## src/rtl/bitmask_arbiter_if.sv

```systemverilog
// rtl/bitmask_arbiter_if.sv - request/response bundle between two requesters and the bitmask arbiter
//
// Purpose: carries the per-requester request handshake with its encoding fields
// (immn/imms/immr/tag) and the per-requester response handshake with its
// decoded masks.
// Ports (signals): rq_valid/rq_ready, rq_immn, rq_imms, rq_immr, rq_tag,
//                  rs_valid/rs_ready, rs_wmask, rs_tmask, rs_tag, rs_illegal.
// Modports: master = requester side, slave = arbiter side.
interface bitmask_arbiter_if #(
  parameter int M     = 64,
  parameter int TAG_W = 6
);
  logic [1:0]            rq_valid;
  logic [1:0]            rq_ready;
  logic [1:0]            rq_immn;
  logic [1:0][5:0]       rq_imms;
  logic [1:0][5:0]       rq_immr;
  logic [1:0][TAG_W-1:0] rq_tag;

  logic [1:0]            rs_valid;
  logic [1:0]            rs_ready;
  logic [1:0][M-1:0]     rs_wmask;
  logic [1:0][M-1:0]     rs_tmask;
  logic [1:0][TAG_W-1:0] rs_tag;
  logic [1:0]            rs_illegal;

  modport master (
    output rq_valid, rq_immn, rq_imms, rq_immr, rq_tag, rs_ready,
    input  rq_ready, rs_valid, rs_wmask, rs_tmask, rs_tag, rs_illegal
  );

  modport slave (
    input  rq_valid, rq_immn, rq_imms, rq_immr, rq_tag, rs_ready,
    output rq_ready, rs_valid, rs_wmask, rs_tmask, rs_tag, rs_illegal
  );
endinterface

```

## src/rtl/bitmask_arbiter.sv

```systemverilog
// rtl/bitmask_arbiter.sv - two-requester round-robin front end for one shared bitmask decoder
//
// Purpose: accepts at most one request per cycle from requester 0 (logical
// immediate) or requester 1 (bitfield), decodes it from stage register S1 in a
// single shared decoder, and returns wmask/tmask/illegal/tag through a
// per-requester response register R[i]. Results leave S1 strictly in order.
// Ports:
//   clk    - clock
//   rst_n  - asynchronous active-low reset
//   flush  - drops S1 and both response registers, blocks acceptance
//   bus    - bitmask_arbiter_if slave modport (request and response handshakes)
// Parameter M must be 32 or 64.
module bitmask_arbiter #(
  parameter int M     = 64,
  parameter int TAG_W = 6
) (
  input  logic             clk,
  input  logic             rst_n,
  input  logic             flush,
  bitmask_arbiter_if.slave bus
);

  // Stage 1
  logic             s1_valid;
  logic             s1_owner;
  logic             s1_immn;
  logic [5:0]       s1_imms;
  logic [5:0]       s1_immr;
  logic [TAG_W-1:0] s1_tag;

  // Response registers
  logic [1:0]            r_valid;
  logic [1:0][M-1:0]     r_wmask;
  logic [1:0][M-1:0]     r_tmask;
  logic [1:0][TAG_W-1:0] r_tag;
  logic [1:0]            r_illegal;

  // Last granted requester; reset to 1 so requester 0 wins the first tie.
  logic ptr;

  logic       grant;
  logic [1:0] rq_ready_c;
  logic       accept;
  logic       s1_move;
  logic       s1_adv;

  // Decoder
  logic         immediate;
  logic [6:0]   len_src;
  logic [2:0]   dec_len;
  logic         dec_any;
  logic [5:0]   levels;
  logic [5:0]   s_val;
  logic [5:0]   r_val;
  logic [5:0]   d_val;
  logic [5:0]   pos;
  logic [M-1:0] dec_wmask;
  logic [M-1:0] dec_tmask;
  logic         dec_illegal;

  assign immediate = (s1_owner == 1'b0);

  // Element-relative formulation of DecodeBitMasks: bit j sits at position
  // pos = j mod esize inside its element. The rotated welem bit is set when
  // (pos + R) mod esize <= S, and telem is set when pos <= d. Replication
  // across the M-bit word falls out of using pos instead of j.
  always_comb begin
    len_src   = {s1_immn, ~s1_imms};
    dec_len   = 3'd0;
    dec_any   = 1'b0;
    for (int b = 0; b < 7; b++) begin
      if (len_src[b]) begin
        dec_len = 3'(b);
        dec_any = 1'b1;
      end
    end
    levels    = 6'((7'd1 << dec_len) - 7'd1);
    s_val     = s1_imms & levels;
    r_val     = s1_immr & levels;
    d_val     = (s_val - r_val) & levels;
    pos       = 6'd0;
    dec_wmask = '0;
    dec_tmask = '0;
    for (int j = 0; j < M; j++) begin
      pos          = 6'(j) & levels;
      dec_wmask[j] = (((pos + r_val) & levels) <= s_val);
      dec_tmask[j] = (pos <= d_val);
    end
    dec_illegal = !dec_any || (dec_len == 3'd0) ||
                  ((32'd1 << dec_len) > 32'(M)) ||
                  (immediate && (s_val == levels));
  end

  // S1 drains into R[owner] when that register is empty or being consumed.
  assign s1_move = s1_valid && (!r_valid[s1_owner] || bus.rs_ready[s1_owner]);
  assign s1_adv  = !s1_valid || s1_move;

  always_comb begin
    case (bus.rq_valid)
      2'b01:   grant = 1'b0;
      2'b10:   grant = 1'b1;
      default: grant = ~ptr;
    endcase
  end

  // rst_n gates ready so nothing can look accepted while reset is held.
  always_comb begin
    rq_ready_c = 2'b00;
    if (rst_n && !flush && s1_adv) begin
      rq_ready_c[grant] = 1'b1;
    end
  end

  assign accept       = |(bus.rq_valid & rq_ready_c);
  assign bus.rq_ready = rq_ready_c;

  always_ff @(posedge clk or negedge rst_n) begin
    if (!rst_n) begin
      ptr       <= 1'b1;
      s1_valid  <= 1'b0;
      s1_owner  <= 1'b0;
      s1_immn   <= 1'b0;
      s1_imms   <= '0;
      s1_immr   <= '0;
      s1_tag    <= '0;
      r_valid   <= '0;
      r_wmask   <= '0;
      r_tmask   <= '0;
      r_tag     <= '0;
      r_illegal <= '0;
    end else if (flush) begin
      s1_valid <= 1'b0;
      r_valid  <= '0;
    end else begin
      if (accept) begin
        ptr      <= grant;
        s1_valid <= 1'b1;
        s1_owner <= grant;
        s1_immn  <= bus.rq_immn[grant];
        s1_imms  <= bus.rq_imms[grant];
        s1_immr  <= bus.rq_immr[grant];
        s1_tag   <= bus.rq_tag[grant];
      end else if (s1_move) begin
        s1_valid <= 1'b0;
      end
      for (int i = 0; i < 2; i++) begin
        if (s1_move && (s1_owner == 1'(i))) begin
          r_valid[i]   <= 1'b1;
          r_wmask[i]   <= dec_illegal ? '0 : dec_wmask;
          r_tmask[i]   <= dec_illegal ? '0 : dec_tmask;
          r_tag[i]     <= s1_tag;
          r_illegal[i] <= dec_illegal;
        end else if (bus.rs_ready[i]) begin
          r_valid[i] <= 1'b0;
        end
      end
    end
  end

  assign bus.rs_valid   = r_valid;
  assign bus.rs_wmask   = r_wmask;
  assign bus.rs_tmask   = r_tmask;
  assign bus.rs_tag     = r_tag;
  assign bus.rs_illegal = r_illegal;

endmodule

```

## src/flat_wrapper.sv

```systemverilog
// flat-port wrapper written by rule: the top's interface ports become plain ports
module bitmask_arbiter_flat 
#(
  parameter int M     = 64,
  parameter int TAG_W = 6
)
  (clk, rst_n, flush, bus_rq_valid, bus_rq_immn, bus_rq_imms, bus_rq_immr, bus_rq_tag, bus_rs_ready, bus_rq_ready, bus_rs_valid, bus_rs_wmask, bus_rs_tmask, bus_rs_tag, bus_rs_illegal);
  bitmask_arbiter_if #(.M(M), .TAG_W(TAG_W)) bus_i ();
  input  logic clk;
  input  logic rst_n;
  input  logic flush;
  input wire logic [$bits(bus_i.rq_valid)-1:0] bus_rq_valid;
  input wire logic [$bits(bus_i.rq_immn)-1:0] bus_rq_immn;
  input wire logic [$bits(bus_i.rq_imms)-1:0] bus_rq_imms;
  input wire logic [$bits(bus_i.rq_immr)-1:0] bus_rq_immr;
  input wire logic [$bits(bus_i.rq_tag)-1:0] bus_rq_tag;
  input wire logic [$bits(bus_i.rs_ready)-1:0] bus_rs_ready;
  output wire logic [$bits(bus_i.rq_ready)-1:0] bus_rq_ready;
  output wire logic [$bits(bus_i.rs_valid)-1:0] bus_rs_valid;
  output wire logic [$bits(bus_i.rs_wmask)-1:0] bus_rs_wmask;
  output wire logic [$bits(bus_i.rs_tmask)-1:0] bus_rs_tmask;
  output wire logic [$bits(bus_i.rs_tag)-1:0] bus_rs_tag;
  output wire logic [$bits(bus_i.rs_illegal)-1:0] bus_rs_illegal;
  assign bus_i.rq_valid = bus_rq_valid;
  assign bus_i.rq_immn = bus_rq_immn;
  assign bus_i.rq_imms = bus_rq_imms;
  assign bus_i.rq_immr = bus_rq_immr;
  assign bus_i.rq_tag = bus_rq_tag;
  assign bus_i.rs_ready = bus_rs_ready;
  assign bus_rq_ready = bus_i.rq_ready;
  assign bus_rs_valid = bus_i.rs_valid;
  assign bus_rs_wmask = bus_i.rs_wmask;
  assign bus_rs_tmask = bus_i.rs_tmask;
  assign bus_rs_tag = bus_i.rs_tag;
  assign bus_rs_illegal = bus_i.rs_illegal;
  bitmask_arbiter #(.M(M), .TAG_W(TAG_W)) u_core (.clk(clk), .rst_n(rst_n), .flush(flush), .bus(bus_i));
endmodule
```

## config.mk

```make
export PLATFORM = ihp-sg13g2
export DESIGN_NAME = bitmask_arbiter_flat
export DESIGN_NICKNAME = d
export VERILOG_FILES = /design/src/rtl/bitmask_arbiter_if.sv /design/src/rtl/bitmask_arbiter.sv /design/src/flat_wrapper.sv
export SDC_FILE = /design/constraint.sdc
export NUM_CORES = 1
export LEC_CHECK = 0
export ABC_CLOCK_PERIOD_IN_PS = 2850
export BUFFER_PORTS_ARGS = -buffer_cell sg13g2_buf_2
export CORE_UTILIZATION = 56
export CTS_BUF_LIST = sg13g2_buf_4 sg13g2_buf_8
export DETAILED_ROUTE_END_ITERATION = 7
export HOLD_SLACK_MARGIN = 0.05
export PLACE_DENSITY = 0.79
export SLEW_MARGIN = 20
export SYNTH_ARGS = -nofsm -noshare
export SYNTH_HDL_FRONTEND = slang
export SYNTH_SLANG_ARGS = --single-unit
export TNS_END_PERCENT = 20
```

## constraint.sdc

```tcl
create_clock -name clk -period 2.85 [get_ports clk]
set_input_delay 0.855 -clock clk [delete_from_list [all_inputs] [get_ports clk]]
set_output_delay 0.855 -clock clk [all_outputs]
set_load 0.05 [all_outputs]
```

## ihp-sg13g2_excerpts/config.mk

```make
# From ihp-sg13g2/config.mk (excerpt)
# A value set with ?= is a default, which the design's own settings replace.
export DONT_USE_CELLS += \
sg13g2_lgcp_1 \
sg13g2_sighold \
sg13g2_slgcp_1 \
sg13g2_dfrbp_2
export IO_PLACER_V ?= Metal2
export IO_PLACER_H ?= Metal3
export MIN_ROUTING_LAYER    ?= Metal2
export MAX_ROUTING_LAYER    ?= Metal5
```

## ihp-sg13g2_excerpts/tech.lef

```lef
# From ihp-sg13g2/lef/sg13g2_tech.lef (excerpt)
LAYER Metal2
  TYPE ROUTING ;
  DIRECTION VERTICAL ;
  PITCH 0.48 ;
  WIDTH 0.20 ;
END Metal2
LAYER Metal3
  TYPE ROUTING ;
  DIRECTION HORIZONTAL ;
  PITCH 0.42 ;
  WIDTH 0.20 ;
END Metal3
LAYER Metal4
  TYPE ROUTING ;
  DIRECTION VERTICAL ;
  PITCH 0.48 ;
  WIDTH 0.20 ;
END Metal4
LAYER Metal5
  TYPE ROUTING ;
  DIRECTION HORIZONTAL ;
  PITCH 0.42 ;
  WIDTH 0.20 ;
END Metal5
# From ihp-sg13g2/lef/sg13g2_stdcell.lef (excerpt)
SITE CoreSite
  CLASS CORE ;
  SIZE 0.48 BY 3.78 ;
END CoreSite
```

## ihp-sg13g2_excerpts/setRC.tcl

```tcl
# From ihp-sg13g2/setRC.tcl (excerpt)
# Resistance in kohm and capacitance in pF, per um of wire. Final timing uses extracted values instead.
set_layer_rc -layer Metal2 -resistance 2.53519E-03 -capacitance 1.69121E-04
set_layer_rc -layer Metal3 -resistance 1.54329E-03 -capacitance 1.82832E-04
set_layer_rc -layer Metal4 -resistance 6.31424E-04 -capacitance 1.66454E-04
set_layer_rc -layer Metal5 -resistance 6.84051E-04 -capacitance 8.57431E-05
set_wire_rc -signal -resistance 2.07259E-03 -capacitance 1.73072E-04
set_wire_rc -clock -resistance 2.48603E-03 -capacitance 1.44812E-04
```

## ihp-sg13g2_excerpts/cells.lib

```liberty
/* Parts of the Liberty data used for synthesis and timing (excerpt, values as in the source).
   Cells: for some kinds of gate, the type with the most instances after synthesis of the first run.
   Some cells of the worst setup path after layout of the first run are included. Delay tables are
   given for some arcs of that path, cut to the rows and columns near its slews and loads. Of an
   arc's conditions, only those that set its delay on the path are kept. Everything else is left
   out. */
/* ihp-sg13g2/lib/sg13g2_stdcell_typ_1p20V_25C.lib */
library (sg13g2_stdcell_typ_1p20V_25C) {
  delay_model : table_lookup;
  capacitive_load_unit (1,pf);
  leakage_power_unit : "1pW";
  time_unit : "1ns";
  voltage_unit : "1V";
  nom_temperature : 25;
  nom_voltage : 1.2;
  operating_conditions (sg13g2_stdcell_typ_1p20V_25C) {
    process : 1;
    temperature : 25;
    voltage : 1.2;
  }
  lu_table_template (TIMING_DELAY_7x7ds1) {
    variable_1 : input_net_transition;
    variable_2 : total_output_net_capacitance;
  }
  cell (sg13g2_a21oi_1) {
    area : 9.072;
    cell_leakage_power : 114.477;
    pin (Y) {
      direction : "output";
      function : "!((A1*A2)+B1)";
      max_capacitance : 0.3;
    }
    pin (A1) {
      direction : "input";
      capacitance : 0.00301392;
    }
    pin (A2) {
      direction : "input";
      capacitance : 0.00304949;
    }
    pin (B1) {
      direction : "input";
      capacitance : 0.00287829;
    }
  }
  cell (sg13g2_a221oi_1) {
    area : 14.5152;
    pin (Y) {
      direction : "output";
      function : "!((A1*A2)+(B1*B2)+C1)";
      max_capacitance : 0.3;
      timing () {
        related_pin : "A2";
        timing_sense : negative_unate;
        timing_type : combinational;
        when : "(A1 * B1 * !B2 * !C1)";
        cell_rise (TIMING_DELAY_7x7ds1) {
          index_1 ("0.0966, 0.174");
          index_2 ("0.001, 0.0234");
          values ( \
            "0.148888, 0.349803", \
            "0.16945, 0.373222" \
          );
        }
      }
    }
    pin (A1) {
      direction : "input";
      capacitance : 0.00296655;
    }
    pin (A2) {
      direction : "input";
      capacitance : 0.00300247;
    }
    pin (B1) {
      direction : "input";
      capacitance : 0.00292453;
    }
    pin (B2) {
      direction : "input";
      capacitance : 0.00302059;
    }
    pin (C1) {
      direction : "input";
      capacitance : 0.0028559;
    }
  }
  cell (sg13g2_buf_1) {
    area : 7.2576;
    pin (X) {
      direction : "output";
      function : "A";
      max_capacitance : 0.3;
      timing () {
        related_pin : "A";
        timing_sense : positive_unate;
        timing_type : combinational;
        cell_fall (TIMING_DELAY_7x7ds1) {
          index_1 ("0.0186, 0.0966, 0.174");
          index_2 ("0.0234, 0.039");
          values ( \
            "0.107891, 0.142774", \
            "0.142136, 0.177085", \
            "0.163464, 0.198522" \
          );
        }
      }
    }
    pin (A) {
      direction : "input";
      capacitance : 0.00226339;
    }
  }
  cell (sg13g2_dfrbpq_1) {
    area : 48.9888;
    cell_leakage_power : 510.516;
    pin (Q) {
      direction : "output";
      function : "IQ";
      max_capacitance : 0.3;
      timing () {
        related_pin : "CLK";
        timing_sense : non_unate;
        timing_type : rising_edge;
        cell_rise (TIMING_DELAY_7x7ds1) {
          index_1 ("0.0186, 0.0966");
          index_2 ("0.001, 0.0234");
          values ( \
            "0.156312, 0.221556", \
            "0.193883, 0.259702" \
          );
        }
      }
    }
    pin (CLK) {
      direction : "input";
      capacitance : 0.00276968;
    }
    pin (D) {
      direction : "input";
      capacitance : 0.00141962;
    }
    pin (RESET_B) {
      direction : "input";
      capacitance : 0.00508666;
    }
    ff (IQ,IQN) {
      clear : "RESET_B'";
      clocked_on : "CLK";
      next_state : "D";
    }
  }
  cell (sg13g2_inv_1) {
    area : 5.4432;
    pin (Y) {
      direction : "output";
      function : "!(A)";
      max_capacitance : 0.3;
      timing () {
        related_pin : "A";
        timing_sense : negative_unate;
        timing_type : combinational;
        cell_fall (TIMING_DELAY_7x7ds1) {
          index_1 ("0.0186, 0.0966");
          index_2 ("0.0234, 0.039, 0.0648");
          values ( \
            "0.0721482, 0.106608, 0.163526", \
            "0.11785, 0.155482, 0.21366" \
          );
        }
      }
    }
    pin (A) {
      direction : "input";
      capacitance : 0.00286745;
    }
  }
  cell (sg13g2_mux2_1) {
    area : 18.144;
    pin (X) {
      direction : "output";
      function : "(!S*A0)+(S*A1)";
      max_capacitance : 0.3;
      timing () {
        related_pin : "A1";
        timing_sense : positive_unate;
        timing_type : combinational;
        cell_rise (TIMING_DELAY_7x7ds1) {
          index_1 ("0.174, 0.3294");
          index_2 ("0.001, 0.0234");
          values ( \
            "0.128941, 0.206308", \
            "0.160148, 0.242939" \
          );
        }
      }
    }
    pin (A0) {
      direction : "input";
      capacitance : 0.00278055;
    }
    pin (A1) {
      direction : "input";
      capacitance : 0.00288461;
    }
    pin (S) {
      direction : "input";
      capacitance : 0.00505031;
    }
  }
  cell (sg13g2_nand2_1) {
    area : 7.2576;
    cell_leakage_power : 81.2456;
    pin (Y) {
      direction : "output";
      function : "!(A*B)";
      max_capacitance : 0.3;
    }
    pin (A) {
      direction : "input";
      capacitance : 0.00288593;
    }
    pin (B) {
      direction : "input";
      capacitance : 0.00297812;
    }
  }
  cell (sg13g2_nor2_1) {
    area : 7.2576;
    pin (Y) {
      direction : "output";
      function : "!(A+B)";
      max_capacitance : 0.3;
      timing () {
        related_pin : "A";
        timing_sense : negative_unate;
        timing_type : combinational;
        cell_fall (TIMING_DELAY_7x7ds1) {
          index_1 ("0.3294, 0.6408");
          index_2 ("0.001, 0.0234, 0.039");
          values ( \
            "0.0866908, 0.21205, 0.267323", \
            "0.113926, 0.290583, 0.365769" \
          );
        }
      }
    }
    pin (A) {
      direction : "input";
      capacitance : 0.00304068;
    }
    pin (B) {
      direction : "input";
      capacitance : 0.00291906;
    }
  }
  cell (sg13g2_o21ai_1) {
    area : 9.072;
    cell_leakage_power : 126.64;
    pin (Y) {
      direction : "output";
      function : "!((A1+A2)*B1)";
      max_capacitance : 0.3;
    }
    pin (A1) {
      direction : "input";
      capacitance : 0.00337155;
    }
    pin (A2) {
      direction : "input";
      capacitance : 0.0033406;
    }
    pin (B1) {
      direction : "input";
      capacitance : 0.00320963;
    }
  }
  cell (sg13g2_or2_1) {
    area : 9.072;
    pin (X) {
      direction : "output";
      function : "(A+B)";
      max_capacitance : 0.3;
      timing () {
        related_pin : "B";
        timing_sense : positive_unate;
        timing_type : combinational;
        cell_rise (TIMING_DELAY_7x7ds1) {
          index_1 ("0.174, 0.3294, 0.6408");
          index_2 ("0.001, 0.0234");
          values ( \
            "0.107793, 0.174958", \
            "0.137422, 0.208057", \
            "0.17784, 0.256269" \
          );
        }
      }
    }
    pin (A) {
      direction : "input";
      capacitance : 0.00246875;
    }
    pin (B) {
      direction : "input";
      capacitance : 0.00229712;
    }
  }
}
```

---- Use of the excerpt's cells after synthesis of the first run ----
instances and area
  cell type                      count  area (µm²)
  o21ai_1                        384    3,483.6
  nand2_1                        343    2,489.4
  dfrbpq_1                       294    14,402.7
  a21oi_1                        228    2,068.4
  nor2_1                         182    1,320.9
  buf_1                          175    1,270.1
  mux2_1                         73     1,324.5
  inv_1                          68     370.1
  a221oi_1                       65     943.5
  or2_1                          31     281.2
  types not in the excerpt (25)  701    7,891.4
  all cells                      2,544  35,845.9

---- Slew, load and delay along the final worst setup path of the first run ----
With extracted wires. A load is pins plus wire; the timer also models wire resistance, so a delay can differ from the table's value at that load.
launch
  path kind ............................... register to register
  launch clock arrival .................... 0.3011 ns
arcs
  cell type  timing arc  transitions  wire delay to the input (ns)  input slew (ns)  load (pF)  cell delay (ns)  output arrival (ns)
  dfrbpq_1   CLK->Q      rise->rise   0.0000                        0.0300           0.0175     0.2098           0.5109
  inv_1      A->Y        rise->fall   0.0001                        0.0788           0.0267     0.1150           0.6260
  buf_1      A->X        fall->fall   0.0002                        0.0936           0.0334     0.1630           0.7892
  a221oi_1   B2->Y       fall->rise   0.0001                        0.1093           0.0425     0.5099           1.2991
  nor2_1     A->Y        rise->fall   0.0011                        0.5764           0.0080     0.1604           1.4606
  a221oi_1   A2->Y       fall->rise   0.0000                        0.1228           0.0194     0.3214           1.7820
  a221oi_1   B2->Y       rise->fall   0.0002                        0.2994           0.0164     0.2160           1.9982
  o21ai_1    B1->Y       fall->rise   0.0004                        0.1581           0.0325     0.2085           2.2071
  or2_1      B->X        rise->rise   0.0015                        0.3429           0.0034     0.1469           2.3556
  a22oi_1    B1->Y       rise->fall   0.0000                        0.0365           0.0054     0.0640           2.4196
  a221oi_1   B1->Y       fall->rise   0.0001                        0.0866           0.0216     0.3056           2.7253
  mux2_1     A1->X       rise->rise   0.0007                        0.3255           0.0054     0.1755           2.9015
at the end point
  arrival ................................. 2.9015 ns
  required time ........................... 3.0157 ns
  path slack .............................. 0.1142 ns

==> results.cfg, run 1 <==
[place]
gpl.final_weighted_congestion = 0.649
buffer_ports.inserted = 318
place.detailed.instances = 2928
detailedPlacementHpwl_um = 87400

[floorplan]
die_extent_in_y_um = 288
placementRows = 66
tapcells = 0
initial_utilization = 0.569
floorplan.core_area_mm2 = 0.0630
die_area_mm2 = 0.0830
die_width_um = 288
pin_count = 319

[route]
detailroute.via_count = 21600
post_drt_via_cell_ratio = 7.25
route.detailed.drc = 0
dr.pass1.iters = 5
drt_wirelength_um = 106000
drtAntennaViolNets = 0
avg_wl_per_cell_um = 35.6
initialDrtViolationCount = 2460

[cts]
clk_pin_slew_worst_paths_ns = 0.03
cts-root-to-sink-buffers = 3
clkLatencyLatePin_ns = 0.30
numClockSinks = 294
cts_root_buffer = buf_8
cts_made_buffers = 47
tritoncts = done
htreeDepth = 3

[yosys]
synth-main-ff-cell = dfrbpq_1
synth_nets = 2589
synth_largest_area_cell = dfrbpq_1
synth-seq-cells = 294
yosysMostFrequentCell = o21ai_1
synthesis.area_per_instance_um2 = 14.1
synthTopCellsByArea = dfrbpq_1, o21ai_1, nand2_1
yosys_warnings = 1
synth.top_cells.by_count = o21ai_1, nand2_1, dfrbpq_1, a21oi_1, nor2_1
post-synth-top-area-fraction = 0.402
synthesized_area_mm2 = 0.0358
seq_area_frac_synth = 0.402
synthCells = 2544
ys_types = 35

[setup_path]
critPathMaxFanout = 7
critical_path.endpoint_type = flop
timing.critical_path.arrival_ns = 2.90
standard_cell_with_the_maximum_stage_delay_on_the_critical_path = a221oi_1
critPathLaunchType = flop
timing.critical_path.max_delay_family = compound AO/OA/AOI/OAI gates
timing.setup.critical_path_class = reg -> reg
worst_reg_to_reg_cells = 11
slowest_delay_ns = 0.51
critical_path_depth = 11
critical-path-top-cell-by-count = a221oi_1
crit_path_cell_trace = inv_1, buf_1, a221oi_1, nor2_1, a221oi_1, a221oi_1, o21ai_1, or2_1, a22oi_1, a221oi_1, mux2_1
buffers_inverters_on_critical_path = 2
critical_path_required_ns = 3.02

[timing]
fin_crit_ns = 2.74
fin_tns_setup_ns = 0
fin_worst_skew_ns = 0.0212
report.final.hold_viol_count = 0
fanout_violations = 0
relSlewSlack = 0.746
final_period_utilization = 0.960
timing.final.max_slew_violations = 0
tightest_slew_ns = 0.636
grt_setup_unrepaired = no
setup_violations_final = 0
max_clock_freq_mhz = 366

[finish]
final_cells = 2983
finalNetCount = 3025
regArea_mm2 = 0.0144
area_of_the_multi_input_gates_mm2 = 0.0181
syn2layout_area_growth_pct = 11.0
fin_util = 0.632
fill_cells = 3266
final_layout_size_suffix_gt1_frac = 0.141
antenna_cells = 0

[min_path]
worstHoldPathType = reg -> reg
hold-path-cell-count = 2

[global_route]
global_route.usage.total = 0.160
grt_first_pass_wirelength_um = 155000
initial_antenna_violation_count = 0
number_of_global_route_vias_before_repair = 20300
globalRoute.totalOverflow = 0
pin_count_of_the_biggest_net_entering_global_routing = 9

[power]
power-per-cell-area_mw_per_mm2 = 572
p_leak_nw = 1690
vdd_ir_drop_max_v = 0.0195

[outcome]
outcome = complete, no violations

[flow_run]
timing.max_cap.violations = 0
[layer usage]
| layer | vias up | GRT usage | part of all wire | wire length [um] |
|---|---|---|---|---|
| Metal1 | 9815 | - | - | - |
| Metal2 | 10100 | 0.365 | 0.42 | 44500 |
| Metal3 | 1615 | 0.265 | 0.46 | 48700 |
| Metal4 | 128 | 0.0209 | 0.11 | 11500 |
| Metal5 | - | 0.00295 | 0.014 | 1470 |
[cells by family after synthesis]
group / count (synthesis) / synth area share
multiplexers: 73 / 0.0370
flip-flops: 294 / 0.402
buffers and inverters: 382 / 0.0945
AND/OR/NAND/NOR: 890 / 0.204
AO/OA/AOI/OAI: 823 / 0.229
XOR/XNOR: 82 / 0.0332
[registers in the layout, indices dropped and copies added (netlist names), 2 cells and up]
register	flops
u_core.bus.rs_tmask	128
u_core.bus.rs_wmask	128
u_core.bus.rs_tag	12
u_core.s1_immr	6
u_core.s1_imms	6
u_core.s1_tag	6
u_core.bus.rs_illegal	2
u_core.bus.rs_valid	2
[through the flow]
stage               hold slack [ns]  power (mW)  area (um2)  worst slack [ns]
global route                  0.293        23.6       39800           0.00558
finish                        0.283        22.8       39800             0.114
floorplan                     0.294        16.5       35800             0.382
CTS                           0.284        22.5       39800             0.157
global placement              0.271        19.9       38600            0.0907
detailed placement            0.276        20.1       38600           0.00650
[worst paths after layout]
kind	from	endpoint	slack, ns
hold reg to reg	u_core.bus.rs_tmask[53]$_DFFE_PN0P_	u_core.bus.rs_tmask[53]$_DFFE_PN0P_	0.28
setup / recovery	u_core.s1_imms[1]$_DFFE_PN0P_	u_core.bus.rs_wmask[77]$_DFFE_PN0P_	0.11
setup reg to reg	u_core.s1_imms[1]$_DFFE_PN0P_	u_core.bus.rs_wmask[77]$_DFFE_PN0P_	0.11
max in group asynchronous	rst_n	u_core.bus.rs_tmask[117]$_DFFE_PN0P_	0.77
hold / removal	u_core.bus.rs_tmask[53]$_DFFE_PN0P_	u_core.bus.rs_tmask[53]$_DFFE_PN0P_	0.28
min in group asynchronous	rst_n	u_core.bus.rs_tag[2]$_DFFE_PN0P_	0.88
[report_power, final]
| group | internal [mW] | switching [mW] |
|---|---|---|
| combinational | 3.27 | 8.25 |
| sequential | 8.07 | 0.815 |
| clock | 1.30 | 1.06 |
| total | 12.6 | 10.1 |
[area by class of cell]
type / count / area share
timing repair buffer: 700 / 0.144
sequential: 294 / 0.362
multi-input combinational: 1868 / 0.454
clock buffer: 50 / 0.0296
inverter: 69 / 0.00948
clock inverter: 2 / 0.000593
[worst register-to-register path, stage by stage (launching register included)]
cell and delay, ns:
dfrbpq_1 0.21, inv_1 0.12, buf_1 0.16, a221oi_1 0.51, nor2_1 0.16, a221oi_1 0.32
a221oi_1 0.22, o21ai_1 0.21, or2_1 0.15, a22oi_1 0.06, a221oi_1 0.31, mux2_1 0.18
[timing repair]
item,CTS,global route
hold buffers,0,0
gates resized for setup,1,3
setup endpoints to repair,2,9
setup buffers,0,3
pin swaps,0,2
[cells in the final DEF, fill, tap and decap left out, types with 12 or more instances in the layout]
cell type / instances
xnor2_1: 80
nor2_1: 182
and3_1: 12
a21o_1: 59
buf_1: 355
a221oi_1: 65
a21oi_1: 227
nand3_1: 68
a22oi_1: 80
nand4_1: 17
nor2b_1: 38
and2_1: 54
buf_8: 51
buf_2: 341
dfrbpq_1: 294
nand2_1: 343
or2_1: 31
o21ai_1: 384
inv_1: 69
nand2b_1: 56
mux2_1: 73
nor3_1: 45
(Power assumes the default switching activity.)
==> run 2: changes to the inputs <==
ABC_CLOCK_PERIOD_IN_PS = 2400   (was 2850)
CAP_MARGIN = 30   (was not set)
CORE_UTILIZATION = 54   (was 56)
PLACE_DENSITY = 0.8   (was 0.79)
clock period = 2.4 ns   (was 2.85 ns; I/O delays follow)
==> results.cfg, run 2 (synthesized netlist as in run 1, its figures left out) <==
[min_path]
worstHoldPathType = reg -> reg
hold-path-cell-count = 2

[timing]
max_clock_freq_mhz = 422
timing.final.max_slew_violations = 0
relSlewSlack = 0.810
fanout_violations = 0
fin_crit_ns = 2.37
grt_setup_unrepaired = yes
setup_violations_final = 0
tightest_slew_ns = 0.477
fin_worst_skew_ns = 0.0104
report.final.hold_viol_count = 0
final_period_utilization = 0.987

[route]
route.layer.metal2.wl_um = 44300
detailroute.via_count = 22600
dr.pass1.iters = 5
routed-wl-metal4_um = 14100
route.detailed.drc = 0
drtAntennaViolNets = 0
post_drt_via_cell_ratio = 7.15
avg_wl_per_cell_um = 34.7
initialDrtViolationCount = 2600
drt_wirelength_um = 110000
metal3_wirelength_um = 50100

[cts]
htreeDepth = 3
cts-hold-fix-buffers = 0
clkLatencyLatePin_ns = 0.29
clk_pin_slew_worst_paths_ns = 0.03
cts-root-to-sink-buffers = 3
tritoncts = done
cts_made_buffers = 47
cts_root_buffer = buf_8
numClockSinks = 294

[place]
gpl.final_weighted_congestion = 0.672
detailedPlacementHpwl_um = 91000
buffer_ports.inserted = 318

[floorplan]
die_width_um = 293
placementRows = 67
initial_utilization = 0.550
tapcells = 0
die_extent_in_y_um = 293
floorplan.core_area_mm2 = 0.0652
pin_count = 319
die_area_mm2 = 0.0856

[power]
vdd_ir_drop_max_v = 0.0198
p_leak_nw = 1730
power-per-cell-area_mw_per_mm2 = 669
p_total_mw = 27.8

[global_route]
initial_antenna_violation_count = 0
globalRoute.totalOverflow = 0
number_of_global_route_vias_before_repair = 21100
grt_first_pass_wirelength_um = 160000
global_route.usage.total = 0.161
pin_count_of_the_biggest_net_entering_global_routing = 9

[finish]
antenna_cells = 0
layout_commonest_cell = buf_1
mostFrequentLayoutCells = buf_1, buf_2, o21ai_1
finalNetCount = 3207
fill_cells = 3370
syn2layout_area_growth_pct = 15.9
final_layout_size_suffix_gt1_frac = 0.165
fin_util = 0.638

[setup_path]
timing.critical_path.arrival_ns = 2.54
critPathMaxFanout = 8
critPathLaunchType = flop
critical_path.endpoint_type = flop
critical_path_required_ns = 2.57
worst_reg_to_reg_cells = 14
timing.setup.critical_path_class = reg -> reg

[outcome]
outcome = complete, no violations

[flow_run]
timing.max_cap.violations = 0
-- run 2: changes by cell type in the layout (fill, tap and decap cells not counted), sizes merged --
cell and change:
buf +181, inv +1
-- run 2: final timing paths --
check	slack [ns]	start	to
setup / recovery	0.03	u_core.s1_immn$_DFFE_PN0P_	u_core.bus.rs_wmask[50]$_DFFE_PN0P_
hold / removal	0.28	u_core.bus.rs_tmask[117]$_DFFE_PN0P_	u_core.bus.rs_tmask[117]$_DFFE_PN0P_
setup reg to reg	0.03	u_core.s1_immn$_DFFE_PN0P_	u_core.bus.rs_wmask[50]$_DFFE_PN0P_
hold reg to reg	0.28	u_core.bus.rs_tmask[117]$_DFFE_PN0P_	u_core.bus.rs_tmask[117]$_DFFE_PN0P_
max in group asynchronous	0.70	rst_n	u_core.bus.rs_tmask[117]$_DFFE_PN0P_
min in group asynchronous	0.81	rst_n	u_core.bus.rs_tag[5]$_DFFE_PN0P_
-- run 2: layout make-up --
cell class                 count  area, um2  share of cell area
multi-input combinational   1868      18100               0.437
sequential                   294      14400               0.347
timing repair buffer         882       7460               0.179
clock buffer                  49       1160              0.0278
inverter                      69        377             0.00908
clock inverter                 3       27.2            0.000655
-- run 2: power by group --
part	total (mW)	internal [mW]	switching, mW
Clock	2.75	1.51	1.24
Sequential	10.5	9.58	0.963
Combinational	14.5	4.46	10.1
Total	27.8	15.6	12.3
-- run 2: per-stage QoR --
step | hold slack [ns] | instances | area (um2) | setup TNS (ns) | setup WS (ns)
final | 0.282 | 3165 | 41600 | 0 | 0.0309
after global routing | 0.294 | 3165 | 41600 | -0.157 | -0.0316
after CTS | 0.283 | 3136 | 41200 | -0.00300 | -0.00300
after detailed placement | 0.276 | 3084 | 40000 | -0.252 | -0.117
after global placement | 0.271 | 3084 | 40000 | -0.146 | -0.0733
after floorplan | 0.294 | 2544 | 35800 | 0 | 0.202
-- run 2: what timing repair did --
item / CTS / global route
endpoints found under the hold margin: 0 / 0
gates resized for setup: 2 / 35
setup endpoints to repair: 9 / 115
setup buffers: 0 / 29
pin swaps: 1 / 19
-- run 2: per-layer routing --
layer / vias up / part of all wire / GRT usage
Metal1: 10200 / - / -
Metal2: 10400 / 0.40 / 0.361
Metal3: 1853 / 0.46 / 0.264
Metal4: 157 / 0.13 / 0.0248
Metal5: - / 0.013 / 0.00327
-- run 2: worst max-delay path: stages, from the launching register on --
cell and delay (ns):
dfrbpq_1 0.18, buf_1 0.15, nor2b_2 0.13, buf_1 0.21, buf_1 0.17, buf_1 0.17, buf_1 0.22, buf_1 0.21
buf_1 0.19, nor2_1 0.07, a21oi_1 0.09, a221oi_1 0.07, nor3_1 0.20, buf_2 0.14, o21ai_1 0.06
